--- src/rtl/mm_cmd_master.sv ---
// Avalon-MM command master: converts single-beat read/write commands into one
// bus transaction each and returns exactly one response per command. A
// waitrequest timeout aborts transactions the slave never acknowledges.
module mm_cmd_master #(
    parameter int unsigned AW      = 8,
    parameter int unsigned DW      = 16,
    parameter int unsigned TIMEOUT = 255
) (
    input  logic          clk,
    input  logic          reset_n,
    // command stream
    input  logic          cmd_valid,
    output logic          cmd_ready,
    input  logic          cmd_write,
    input  logic [AW-1:0] cmd_address,
    input  logic [DW-1:0] cmd_writedata,
    // response stream
    output logic          rsp_valid,
    input  logic          rsp_ready,
    output logic [DW-1:0] rsp_readdata,
    output logic          rsp_error,
    // Avalon-MM master
    output logic [AW-1:0] address,
    output logic          read,
    output logic          write,
    output logic [DW-1:0] writedata,
    input  logic [DW-1:0] readdata,
    input  logic          waitrequest,
    output logic          busy
);

    // Counter is wide enough to hold TIMEOUT; at least one bit when disabled.
    localparam int unsigned CW = (TIMEOUT > 0) ? $clog2(TIMEOUT + 1) : 1;
    localparam bit            TimeoutEn = (TIMEOUT != 0);
    localparam logic [CW-1:0] CntLast   = (TIMEOUT > 0) ? CW'(TIMEOUT - 1) : '0;
    localparam logic [CW-1:0] CntMax    = '1;

    typedef enum logic [1:0] {
        StIdle,
        StBus,
        StRsp
    } state_e;

    state_e        state_q, state_d;
    logic [AW-1:0] addr_q, addr_d;
    logic [DW-1:0] wdata_q, wdata_d;
    logic          read_q, read_d;
    logic          write_q, write_d;
    logic [CW-1:0] cnt_q, cnt_d;
    logic          rsp_valid_q, rsp_valid_d;
    logic [DW-1:0] rsp_data_q, rsp_data_d;
    logic          rsp_err_q, rsp_err_d;

    // Next-state and datapath: one bus transaction, then hold the response.
    always_comb begin
        state_d     = state_q;
        addr_d      = addr_q;
        wdata_d     = wdata_q;
        read_d      = read_q;
        write_d     = write_q;
        cnt_d       = cnt_q;
        rsp_valid_d = rsp_valid_q;
        rsp_data_d  = rsp_data_q;
        rsp_err_d   = rsp_err_q;

        case (state_q)
            StIdle: begin
                if (cmd_valid) begin
                    addr_d  = cmd_address;
                    wdata_d = cmd_writedata;
                    read_d  = ~cmd_write;
                    write_d = cmd_write;
                    cnt_d   = '0;
                    state_d = StBus;
                end
            end
            StBus: begin
                if (!waitrequest) begin
                    // Completion wins over a timeout landing on the same edge.
                    read_d      = 1'b0;
                    write_d     = 1'b0;
                    rsp_data_d  = read_q ? readdata : '0;
                    rsp_err_d   = 1'b0;
                    rsp_valid_d = 1'b1;
                    state_d     = StRsp;
                end else begin
                    if (cnt_q != CntMax) begin
                        cnt_d = cnt_q + 1'b1;
                    end
                    // Abort on the edge that ends the TIMEOUT-th strobe cycle.
                    if (TimeoutEn && (cnt_q == CntLast)) begin
                        read_d      = 1'b0;
                        write_d     = 1'b0;
                        rsp_data_d  = '0;
                        rsp_err_d   = 1'b1;
                        rsp_valid_d = 1'b1;
                        state_d     = StRsp;
                    end
                end
            end
            StRsp: begin
                if (rsp_ready) begin
                    rsp_valid_d = 1'b0;
                    state_d     = StIdle;
                end
            end
            default: begin
                state_d = StIdle;
            end
        endcase
    end

    // State register with synchronous active-low reset.
    always_ff @(posedge clk) begin
        if (!reset_n) begin
            state_q     <= StIdle;
            addr_q      <= '0;
            wdata_q     <= '0;
            read_q      <= 1'b0;
            write_q     <= 1'b0;
            cnt_q       <= '0;
            rsp_valid_q <= 1'b0;
            rsp_data_q  <= '0;
            rsp_err_q   <= 1'b0;
        end else begin
            state_q     <= state_d;
            addr_q      <= addr_d;
            wdata_q     <= wdata_d;
            read_q      <= read_d;
            write_q     <= write_d;
            cnt_q       <= cnt_d;
            rsp_valid_q <= rsp_valid_d;
            rsp_data_q  <= rsp_data_d;
            rsp_err_q   <= rsp_err_d;
        end
    end

    // Outputs: everything registered except cmd_ready, which is gated by reset.
    always_comb begin
        cmd_ready    = reset_n & (state_q == StIdle);
        busy         = (state_q != StIdle);
        address      = addr_q;
        writedata    = wdata_q;
        read         = read_q;
        write        = write_q;
        rsp_valid    = rsp_valid_q;
        rsp_readdata = rsp_data_q;
        rsp_error    = rsp_err_q;
    end

endmodule

--- config.mk ---
export PLATFORM = asap7
export DESIGN_NAME = mm_cmd_master
export DESIGN_NICKNAME = d
export VERILOG_FILES = /design/src/rtl/mm_cmd_master.sv
export SDC_FILE = /design/constraint.sdc
export NUM_CORES = 1
export LEC_CHECK = 0
export BUFFER_PORTS_ARGS = -buffer_cell BUFx2_ASAP7_75t_R
export CORE_MARGIN = 1
export CORE_UTILIZATION = 52
export CORNER = BC
export DETAILED_ROUTE_END_ITERATION = 8
export PLACE_DENSITY = 0.87
export SETUP_SLACK_MARGIN = 10.0
export SLEW_MARGIN = 5
export SYNTH_ARGS = -nofsm -noshare
export SYNTH_HDL_FRONTEND = slang
export SYNTH_SLANG_ARGS = --single-unit
--- constraint.sdc ---
# times in ps, capacitances in fF
create_clock -name clk -period 210 [get_ports clk]
set_clock_uncertainty 5 [all_clocks]
set_input_delay 42 -clock clk [delete_from_list [all_inputs] [get_ports clk]]
set_output_delay 42 -clock clk [all_outputs]
set_load 2 [all_outputs]
# Yosys cells after proc, flatten, opt, wreduce, memory -nomap -nowiden
# Index checks and enable logic that the tools add are counted.
classes:
  add_sub_neg: 1
  mul: 0
  div: 0
  n_lt_le_gt_ge: 0
  n_eq_ne: 10
  shifts: 0
  n_mux: 23
  bitwise: 2
  reduce_logical: 10
op_table:
  columns: ["operator", "n"]
  rows:
  - ["2-to-1 mux 16 bit", 3]
  - ["2-to-1 mux 8 bit", 3]
  - ["one-hot mux 8 bit (2 select lines)", 1]
  - ["AND reduction 3 bit", 3]
  - ["adder 8 x 1 -> 8 bit, second input constant", 1]
  - ["equality test 8 bit, second input constant", 1]
  - ["2-to-1 mux 1 bit", 8]
  - ["2-to-1 mux 2 bit", 4]
  - ["inequality test 2 bit, second input constant", 4]
  - ["inequality test 8 bit, second input constant", 1]
  - ["one-hot mux 1 bit (2 select lines)", 3]
  - ["one-hot mux 2 bit (3 select lines)", 1]
  - ["nonzero test 2 bit", 3]
  - ["AND reduction 2 bit", 2]
  - ["AND reduction 4 bit", 1]
  - ["inequality test 3 bit, second input constant", 1]
  - ["equality test 2 x 1 -> 1 bit, second input constant", 1]
  - ["equality test 2 bit, second input constant", 1]
  - ["zero test 2 bit", 1]
  - ["inequality test 2 x 1 -> 1 bit, second input constant", 1]
  - ["bitwise AND 1 bit", 1]
  - ["inverter 1 bit", 1]
word_totals:
  reg_bits: 54
  latch_bits: 0
  ram_bits: 0
  mem_bits_ro: 0
  input_bits: 46
  elab_cells: 55
  n_memories: 0

# Depth between registers and ports, before layout
# Gate-level depths: netlist (run 1).
depth:
  depth_word: 4
  depth_mapped: 6
  depth_no_buf: 4

# Worst setup path after synthesis (run 1)
# OpenSTA, ideal clock, no wires.
synth_path:
  path_type: "register to register"
  startpoint: "register cnt_q[4]"
  endpoint: "register rsp_err_q, in the netlist rsp_error"
  setup_time_ps: 15.2
  arrival_time_ps: 168.5
  required_ps: 189.8
  path_slack_ps: 21.3
  path_stages_with_launch: 7
  path_cell_list: "DFFHQNx1 OR4x1 OR5x1 BUFx6f BUFx12f OAI21x1 OA211x2"
synth_between:
  elab_chain_cells: 3
synth_lines:
  columns: ["item", "line_no", "rtl"]
  rows:
  - ["start, declared", "49", "logic [CW-1:0] cnt_q, cnt_d;"]
  - ["start signal, assigned", "131", "cnt_q <= cnt_d;"]
  - ["equality test 8 bit", "91", "if (TimeoutEn && (cnt_q == CntLast)) begin"]
  - ["inequality test 2 x 1 -> 1 bit (no line)", null, null]
  - ["AND reduction 2 bit (no line)", null, null]
  - ["end signal, assigned", "134", "rsp_err_q <= rsp_err_d;"]
  - ["end, declared", "52", "logic rsp_err_q, rsp_err_d;"]
# No other way between the ends.
# A chain may end at the register's enable or synchronous reset.

# Final worst setup path (run 1)
layout_path:
  startpoint: "register state_q[1]"
  endpoint: "output busy"
layout_between:
  elab_chain_cells: 1
layout_lines:
  columns: ["item", "line_no", "rtl"]
  rows:
  - ["start, declared", "44", "state_e state_q, state_d;"]
  - ["start signal, assigned", "116", "state_q <= StIdle;"]
  - ["start signal, assigned", "126", "state_q <= state_d;"]
  - ["nonzero test 2 bit", "141", "busy = (state_q != StIdle);"]
  - ["end, declared", "29", "output logic busy"]
# No other way between the ends.

==> flow_metrics.tcl, run 1 <==
set metrics [dict create \
    overflow 0 \
    io-pin-count 92 \
    fp-row-count 30 \
    fin_crit_sh 0.9229 \
    rr_endpoint "rsp_error" \
    grt_max_degree 26 \
    multi_input_area_um2 15.82 \
    place_area_um2 43.30 \
    yosys.area.top_type_share 0.4415 \
    period_minus_slack_ps 193.8 \
    criticalPathCategory "reg2out" \
    swShare 0.2593 \
    leakage_nw 28.61 \
    p_total_w 0.0008119 \
    finalWorstSetupSlack_ps 16.18 \
    cts.sinks 54 \
    synth_nets 325 \
    routed_wl_um 730 \
    clk_pin_slew_ps 34 \
    tightestPinTransition_ps 67.75 \
    r2r_cells 5 \
    worstHoldPathType "in2reg" \
    yosysSeqAreaShare 0.4415 \
    synth_area_um2 35.66 \
    areaGrowthSynthToFinish_pct 24.37 \
    min_from "cmd_write" \
    initial_core_util 0.5364 \
    worst-path-buf-inv 2 \
    critPathArrivalTime_ps 147 \
    synthTopCellsByCount "DFFHQNx1 (54), INVx1 (46), OA211x2 (26)" \
    setup_violations 0 \
    path_cells "AND2x2 -> INVx1 -> BUFx2" \
    whs_ps 9.927 \
    r2r_slack_ps 19 \
    synth_ff_type "DFFHQNx1" \
    post-place-ws_ps 15.77 \
    path_max_fanout 9 \
    ir_worst_vdd_mv 4.911 \
    synth_top_cell_by_area "DFFHQNx1" \
    fillCellCount 368 \
    min_to "read" \
    gp_congestion 0.5178 \
    synthDistinctLibCells 28 \
    max_freq_mhz 5160 \
    final_nets 414 \
    netlist_top_cells_area "DFFHQNx1 (44%), OA211x2 (8.5%), OR2x2 (6.1%), AO22x1 (5.9%), AND3x1 (5.6%)" \
    p_seq_frac 0.521 \
    dieWidth_um 10.28 \
    startpoint_type "flip-flop" \
    outcome "finished, final reports clean" \
    clk_latency_ps 43 \
    worst_r2r_startpoint "cnt_q[6]" \
    n_antenna_cell 0 \
    rsz0062_at_grt "no" \
    yosysWarnings 1 \
    cp_slowest_stage_delay_ps 60 \
    die_area_um2 105.7 \
    cts_buffers 5 \
    drtIter0Drc 60 \
    combinationalPowerShare 0.195 \
    syn_inst 279 \
    final_area_um2 44.35 \
    ys_async_sr_fraction 0 \
    crit_family "flip-flops" \
    final_hold_viol_count 0 \
    cts_tree "done" \
    grtUsageTotal 0.08405 \
    cts_root_buffer "BUFx2" \
    min_path_cells 3 \
    wl_per_cell_um 1.702 \
    grt_first_pass_wirelength_um 1181 \
    vias 2760 \
    syn_area_per_cell_um2 0.1278 \
    tns_ps 0 \
    p_switching_w 0.0002105 \
    cpMaxStageDelayCell "DFFHQNx2" \
    clk_path_buf_depth 2 \
    worstSetupEndpointType "output pin" \
    synth.most_common_cell "DFFHQNx1" \
    required_ps 163 \
    p_clk_frac 0.284 \
    ant_nets 0 \
    core_um2 66.48 \
    dr.pass1.iters 4 \
    die_h_um 10.28 \
    power.internal_w 0.0006013 \
    htreeDepth 2 \
    maxCapViolations 0 \
    powerDensity_nw_per_um2 18300 \
    ys_ff_latch 54 \
    io_buffers 91 \
    drv_slew 0 \
    dpl.hpwl_um 545.5 \
    grt_pass1_vias 2666 \
    regArea_um2 15.76 \
    max_slew_margin 0.7883 \
    drive_gt1_frac 0.5203 \
    viasPerCell 6.434 \
    route.detailed.drc 0 \
]
## through the flow
stage               cells  utilization
floorplan             279            -
global placement      420       0.6513
detailed placement    420       0.6513
CTS                   428       0.6656
global route          429       0.6671
finish                429       0.6671
## power groups by stage
stage / Combinational (W) / Clock (W) / Sequential, W
6_report: 0.000158 / 0.000231 / 0.000423
5_1_grt: 0.000165 / 0.000243 / 0.000424
2_1_floorplan: 0.000107 / 0 / 0.000437
3_3_place_gp: 0.000157 / 0 / 0.000437
3_5_place_dp: 0.000158 / 0 / 0.000437
4_1_cts: 0.000159 / 0.000233 / 0.000423
## cells by family (layout without fill, tap and decap cells)
family                 Yosys count  count (layout)  share of synthesized area
and+or+nand+nor                 77              77                     0.1995
AOI/OAI and AO/OA               76              76                     0.2441
buffers and inverters           72             162                     0.1149
DFF                             54              54                     0.4415
## sequential cells by signal, summed over array words and instances (netlist names)
register and cells:
state_q 2, address 8, read 1, rsp_valid 1
write 1, cnt_q 8, rsp_error 1, writedata 16
rsp_readdata 16
## layout by cell type (no fill, tap or decap), types with 7 or more instances in the layout
cell type,instances
BUFx2,97
DFFHQNx1,53
INVx1,46
OA211x2,26
OR2x2,25
AND3x1,23
OA21x2,18
AO22x1,16
NAND2x1,9
INVx2,8
AOI21x1,7
## how the worst max path moves through the flow
stage          startpoint         to  slack (ps)  cells past startpoint
3_5_place_dp     cnt_q[4]  rsp_error          16                      5
2_1_floorplan    cnt_q[4]  rsp_error          21                      6
6_report       state_q[1]       busy          16                      3
5_1_grt        state_q[1]       busy          10                      3
4_1_cts        state_q[1]       busy          11                      3
3_3_place_gp     cnt_q[4]  rsp_error          18                      5
## repair_timing
item / CTS / global route
setup endpoints to repair: 0 / 2
setup buffers: 0 / 1
hold buffers: 0 / 0
gates resized for setup: 0 / 1
## worst register-to-register path: cells and delay by family, from the launching register on
kind	cells	stage delay [ps]
buffers and inverters	1	23
flip-flops	1	48
AND/OR/NAND/NOR	2	77
AO/OA/AOI/OAI	2	31
## final cells by class
type / count / area share
flip-flops and latches: 54 / 0.3554
repair buffers: 100 / 0.1713
clock buffers: 7 / 0.01972
clock inverters: 1 / 0.001644
multi-input cells: 153 / 0.3567
well taps: 60 / 0.03945
inverters: 54 / 0.05588
## layer usage
metal / wire length, um / global-route usage
M5: 54 / 0.04245
M2: 281 / 0.1842
M6: 0 / 0
M7: 0 / 0
M4: 55 / 0.02507
M3: 339 / 0.1603
No activity file was read; power rests on OpenSTA's default activity.
==> run 2, diff against run 1 <==
Settings changed: BUFFER_PORTS_ARGS -buffer_cell BUFx2_ASAP7_75t_R to default, CORE_UTILIZATION 52 to 55, DONT_BUFFER_PORTS from default to 1, PLACE_DENSITY 0.87 to 0.78.
==> flow_metrics.tcl, run 2 (synthesized netlist as in run 1, its figures left out) <==
set metrics [dict create \
    grt_max_degree 31 \
    rsz0062_at_grt "no" \
    wl_per_cell_um 1.932 \
    viasPerCell 6.950 \
    min_from "reset_n" \
    fin_crit_sh 0.9268 \
    cp_slowest_stage_delay_ps 48 \
    tightestPinTransition_ps 66.73 \
    io-pin-count 92 \
    powerDensity_nw_per_um2 19240 \
    worstSetupEndpointType "flip-flop" \
    final_area_um2 37.37 \
    path_max_fanout 19 \
    startpoint "cnt_q[6]" \
    fin_cells 338 \
    areaGrowthSynthToFinish_pct 4.782 \
    cts_tree "done" \
    criticalPathCategory "reg2reg" \
    grtUsageTotal 0.07878 \
    rr_endpoint "rsp_valid" \
    tns_ps 0 \
    cpMaxStageDelayCell "DFFHQNx1" \
    initial_core_util 0.5699 \
    min_path_cells 2 \
    dp_cells 326 \
    dr.pass1.iters 3 \
    ant_nets 0 \
    dpl.hpwl_um 464.3 \
    fillCellCount 315 \
    dieWidth_um 10.05 \
    power.internal_w 0.0005311 \
    max_slew_margin 0.7915 \
    io_buffers 0 \
    cts.sinks 54 \
    cts_buffers 5 \
    drive_gt1_frac 0.3679 \
    swShare 0.2615 \
    required_ps 237 \
    gp_congestion 0.5078 \
    whs_ps 3.117 \
    grt_first_pass_wirelength_um 1020 \
    startpoint_type "flip-flop" \
    final_nets 325 \
    r2r_slack_ps 15 \
    final_common_cell "DFFHQNx1" \
    max_freq_mhz 5138 \
    final_hold_viol_count 0 \
    fp-row-count 29 \
    worst-path-buf-inv 1 \
    routed_wl_um 653 \
    p_seq_frac 0.587 \
    p_clk_frac 0.258 \
    worst_r2r_startpoint "cnt_q[6]" \
    p_switching_w 0.0001880 \
    place_area_um2 36.35 \
    p_total_w 0.0007191 \
    die_h_um 10.05 \
    r2r_cells 5 \
    final_cell_mix "DFFHQNx1 (53), INVx1 (46), OA211x2 (26)" \
    clk_path_buf_depth 2 \
    overflow 0 \
    setup_violations 0 \
    drtIter0Drc 69 \
    leakage_nw 23.56 \
    route.detailed.drc 0 \
    grt_pass1_vias 2148 \
    vias 2349 \
    cts_root_buffer "BUFx2" \
    outcome "finished, final reports clean" \
    min_to "cnt_q[7]" \
    drv_slew 0 \
    critPathArrivalTime_ps 222 \
    core_um2 62.58 \
    ir_worst_vdd_mv 3.930 \
    combinationalPowerShare 0.155 \
    clk_latency_ps 42 \
    maxCapViolations 0 \
    clk_pin_slew_ps 34 \
    htreeDepth 2 \
    n_antenna_cell 0 \
    crit_family "simple AND/OR/NAND/NOR gates" \
    path_cells "OR4x1 -> OR5x1 -> BUFx3 -> AO21x2 -> AOI21x1" \
    period_minus_slack_ps 194.6 \
    die_area_um2 101.0 \
    worstHoldPathType "in2reg" \
]
[run 2: metal layers]
metal  global-route usage  vias to the layer above  part of all wire  routed length [um]
M1                      -                      929                 -                   -
M7                      0                        -                 0                   0
M3                 0.1358                      170              0.40                 262
M6                      0                        0                 0                   0
M5                0.04553                        0              0.11                  71
M2                 0.1767                     1182              0.37                 242
M4                0.03265                       68              0.12                  76
[run 2: layout make-up]
class	count	area, um2	area share
tap	58	1.691	0.04526
clock buffer	8	0.7144	0.01912
multi-input combinational	153	15.82	0.4233
inverter	54	2.479	0.06633
sequential	54	15.76	0.4218
timing repair buffer	11	0.9040	0.02419
[run 2: repair_timing]
action	4_1_cts	5_1_grt
setup endpoints to repair	0	1
hold buffers	4	0
setup buffers	0	0
hold endpoints to repair	20	0
resized for setup	0	1
[run 2: how the worst max path moves through the flow]
stage,endpoint,cells past startpoint
6_report,rsp_valid,5
5_1_grt,rsp_valid,5
4_1_cts,cmd_ready,2
3_5_place_dp,rsp_valid,5
3_3_place_gp,state_q[1],5
2_1_floorplan,rsp_error,6
[run 2: worst register-to-register path, stage delays in order (launching register included)]
cell and delay [ps]:
DFFHQNx1 48, OR4x1 33, OR5x1 34, BUFx3 25, AO21x2 31, AOI21x1 9
[run 2: stage by stage]
| step | utilization | worst slack, ps |
|---|---|---|
| 2_1_floorplan | - | 21.33 |
| 3_3_place_gp | 0.5808 | 22.68 |
| 3_5_place_dp | 0.5808 | 21.44 |
| 4_1_cts | 0.5969 | 15.06 |
| 5_1_grt | 0.5972 | 13.09 |
| 6_report | 0.5972 | 15.36 |
[run 2: power by group through the flow]
stage	clock network (W)	logic (W)	registers [W]
after global placement	0	0.000107	0.000437
after floorplan	0	0.000107	0.000437
final	0.000185	0.000111	0.000422
after detailed placement	0	0.000107	0.000437
after global routing	0.000198	0.000117	0.000424
after CTS	0.000188	0.000112	0.000422
==> run 3, diff against run 2 <==
Settings changed: RECOVER_POWER from default to 100.
==> flow_metrics.tcl, run 3 (synthesized netlist as in run 1, its figures left out) <==
set metrics [dict create \
    leakage_nw 23.28 \
    cts_setup_buffers 0 \
    worstSetupEndpointType "flip-flop" \
    cpMaxStageDelayCell "DFFHQNx1" \
    viasPerCell 6.976 \
    rsz0062_at_grt "no" \
    fin_crit_sh 0.9289 \
    max_freq_mhz 5126 \
    die_h_um 10.05 \
    final_hold_viol_count 0 \
    post-place-ws_ps 21.44 \
    critPathArrivalTime_ps 222 \
    dpl.hpwl_um 464.3 \
    worstHoldPathType "in2reg" \
    crit_family "simple AND/OR/NAND/NOR gates" \
    cts_tree "done" \
    finish.utilization 0.5944 \
    worst-path-buf-inv 1 \
    r2r_cells 5 \
    path_max_fanout 19 \
    vias 2358 \
    whs_ps 3.055 \
    period_minus_slack_ps 195.1 \
    core_um2 62.58 \
    n_antenna_cell 0 \
    ir_worst_vdd_mv 3.922 \
    path_cells "OR4x1 -> OR5x1 -> BUFx3 -> AO21x1 -> AOI21x1" \
    crit_cells 5 \
    cts_buffers 5 \
    tns_ps 0 \
    overflow 0 \
    final_area_um2 37.19 \
    route.detailed.drc 0 \
    setup_violations 0 \
    gp_congestion 0.5078 \
    tightestPinTransition_ps 66.79 \
    cts_root_buffer "BUFx2" \
    grt_pass1_vias 2148 \
    finalWorstSetupSlack_ps 14.93 \
    place_area_um2 36.35 \
    dieWidth_um 10.05 \
    htreeDepth 2 \
    outcome "finished, final reports clean" \
    initial_core_util 0.5699 \
    maxCapViolations 0 \
    fp-row-count 29 \
    cts.sinks 54 \
    startpoint_type "flip-flop" \
    final_nets 325 \
    grt_max_degree 31 \
    max_slew_margin 0.7913 \
    clk_pin_slew_ps 34 \
    die_area_um2 101.0 \
    criticalPathCategory "reg2reg" \
    grt_first_pass_wirelength_um 1020 \
    grtUsageTotal 0.07878 \
    clk_path_buf_depth 2 \
    ant_nets 0 \
    drv_slew 0 \
    dr.pass1.iters 3 \
    min_path_cells 2 \
    powerDensity_nw_per_um2 19310 \
    clk_latency_ps 42 \
    final_cell_mix "INVx1 (54), DFFHQNx1 (54), OA211x2 (26)" \
    cp_slowest_stage_delay_ps 48 \
    drive_gt1_frac 0.3321 \
    areaGrowthSynthToFinish_pct 4.292 \
    drtIter0Drc 66 \
    io-pin-count 92 \
    wl_per_cell_um 1.935 \
    required_ps 237 \
    io_buffers 0 \
    routed_wl_um 654 \
]
## run 3: cell count changes in the layout (fill, tap and decap cells not counted), moves of 2 or more
| cell | change |
|---|---|
| INVx1 | +8 |
| INVx2 | -8 |
| BUFx2 | +2 |
| BUFx3 | -2 |
## run 3: path summary, 6_finish.rpt
kind / to / slack, ps / startpoint
max: rsp_valid / 15 / cnt_q[6]
min: cnt_q[7] / 3 / reset_n
max reg2reg: rsp_valid / 15 / cnt_q[6]
min reg2reg: cnt_q[7] / 33 / cnt_q[7]
## run 3: metal layers
metal | GRT usage | routed length [um]
M2 | 0.1767 | 240
M4 | 0.03265 | 78
M6 | 0 | 0
M7 | 0 | 0
M5 | 0.04553 | 70
M3 | 0.1358 | 264
## run 3: through the flow
stage,cells,power (W)
CTS,338,0.0007225
finish,338,0.0007181
floorplan,279,0.0005437
global route,338,0.0007373
global placement,326,0.0005438
detailed placement,326,0.0005444
## run 3: layout make-up
class	instances	area, um2
fill	313	25.38
multi-input combinational	153	15.80
sequential	54	15.75
inverter	54	2.362
tap	58	1.691
timing repair buffer	11	0.8748
clock buffer	8	0.7144
## run 3: power by group
part	internal, W	total [W]	switching (W)	leakage, nW
registers	0.000415	0.000422	0.00000745	8.79
logic	0.0000489	0.000111	0.0000617	14.0
clock network	0.0000669	0.000185	0.000119	0.478
## run 3: repair_timing
action | CTS | global route
endpoints found under the setup margin | 0 | 1
hold buffers | 4 | 0
hold endpoints to repair | 20 | 0
gates resized for setup | 0 | 1
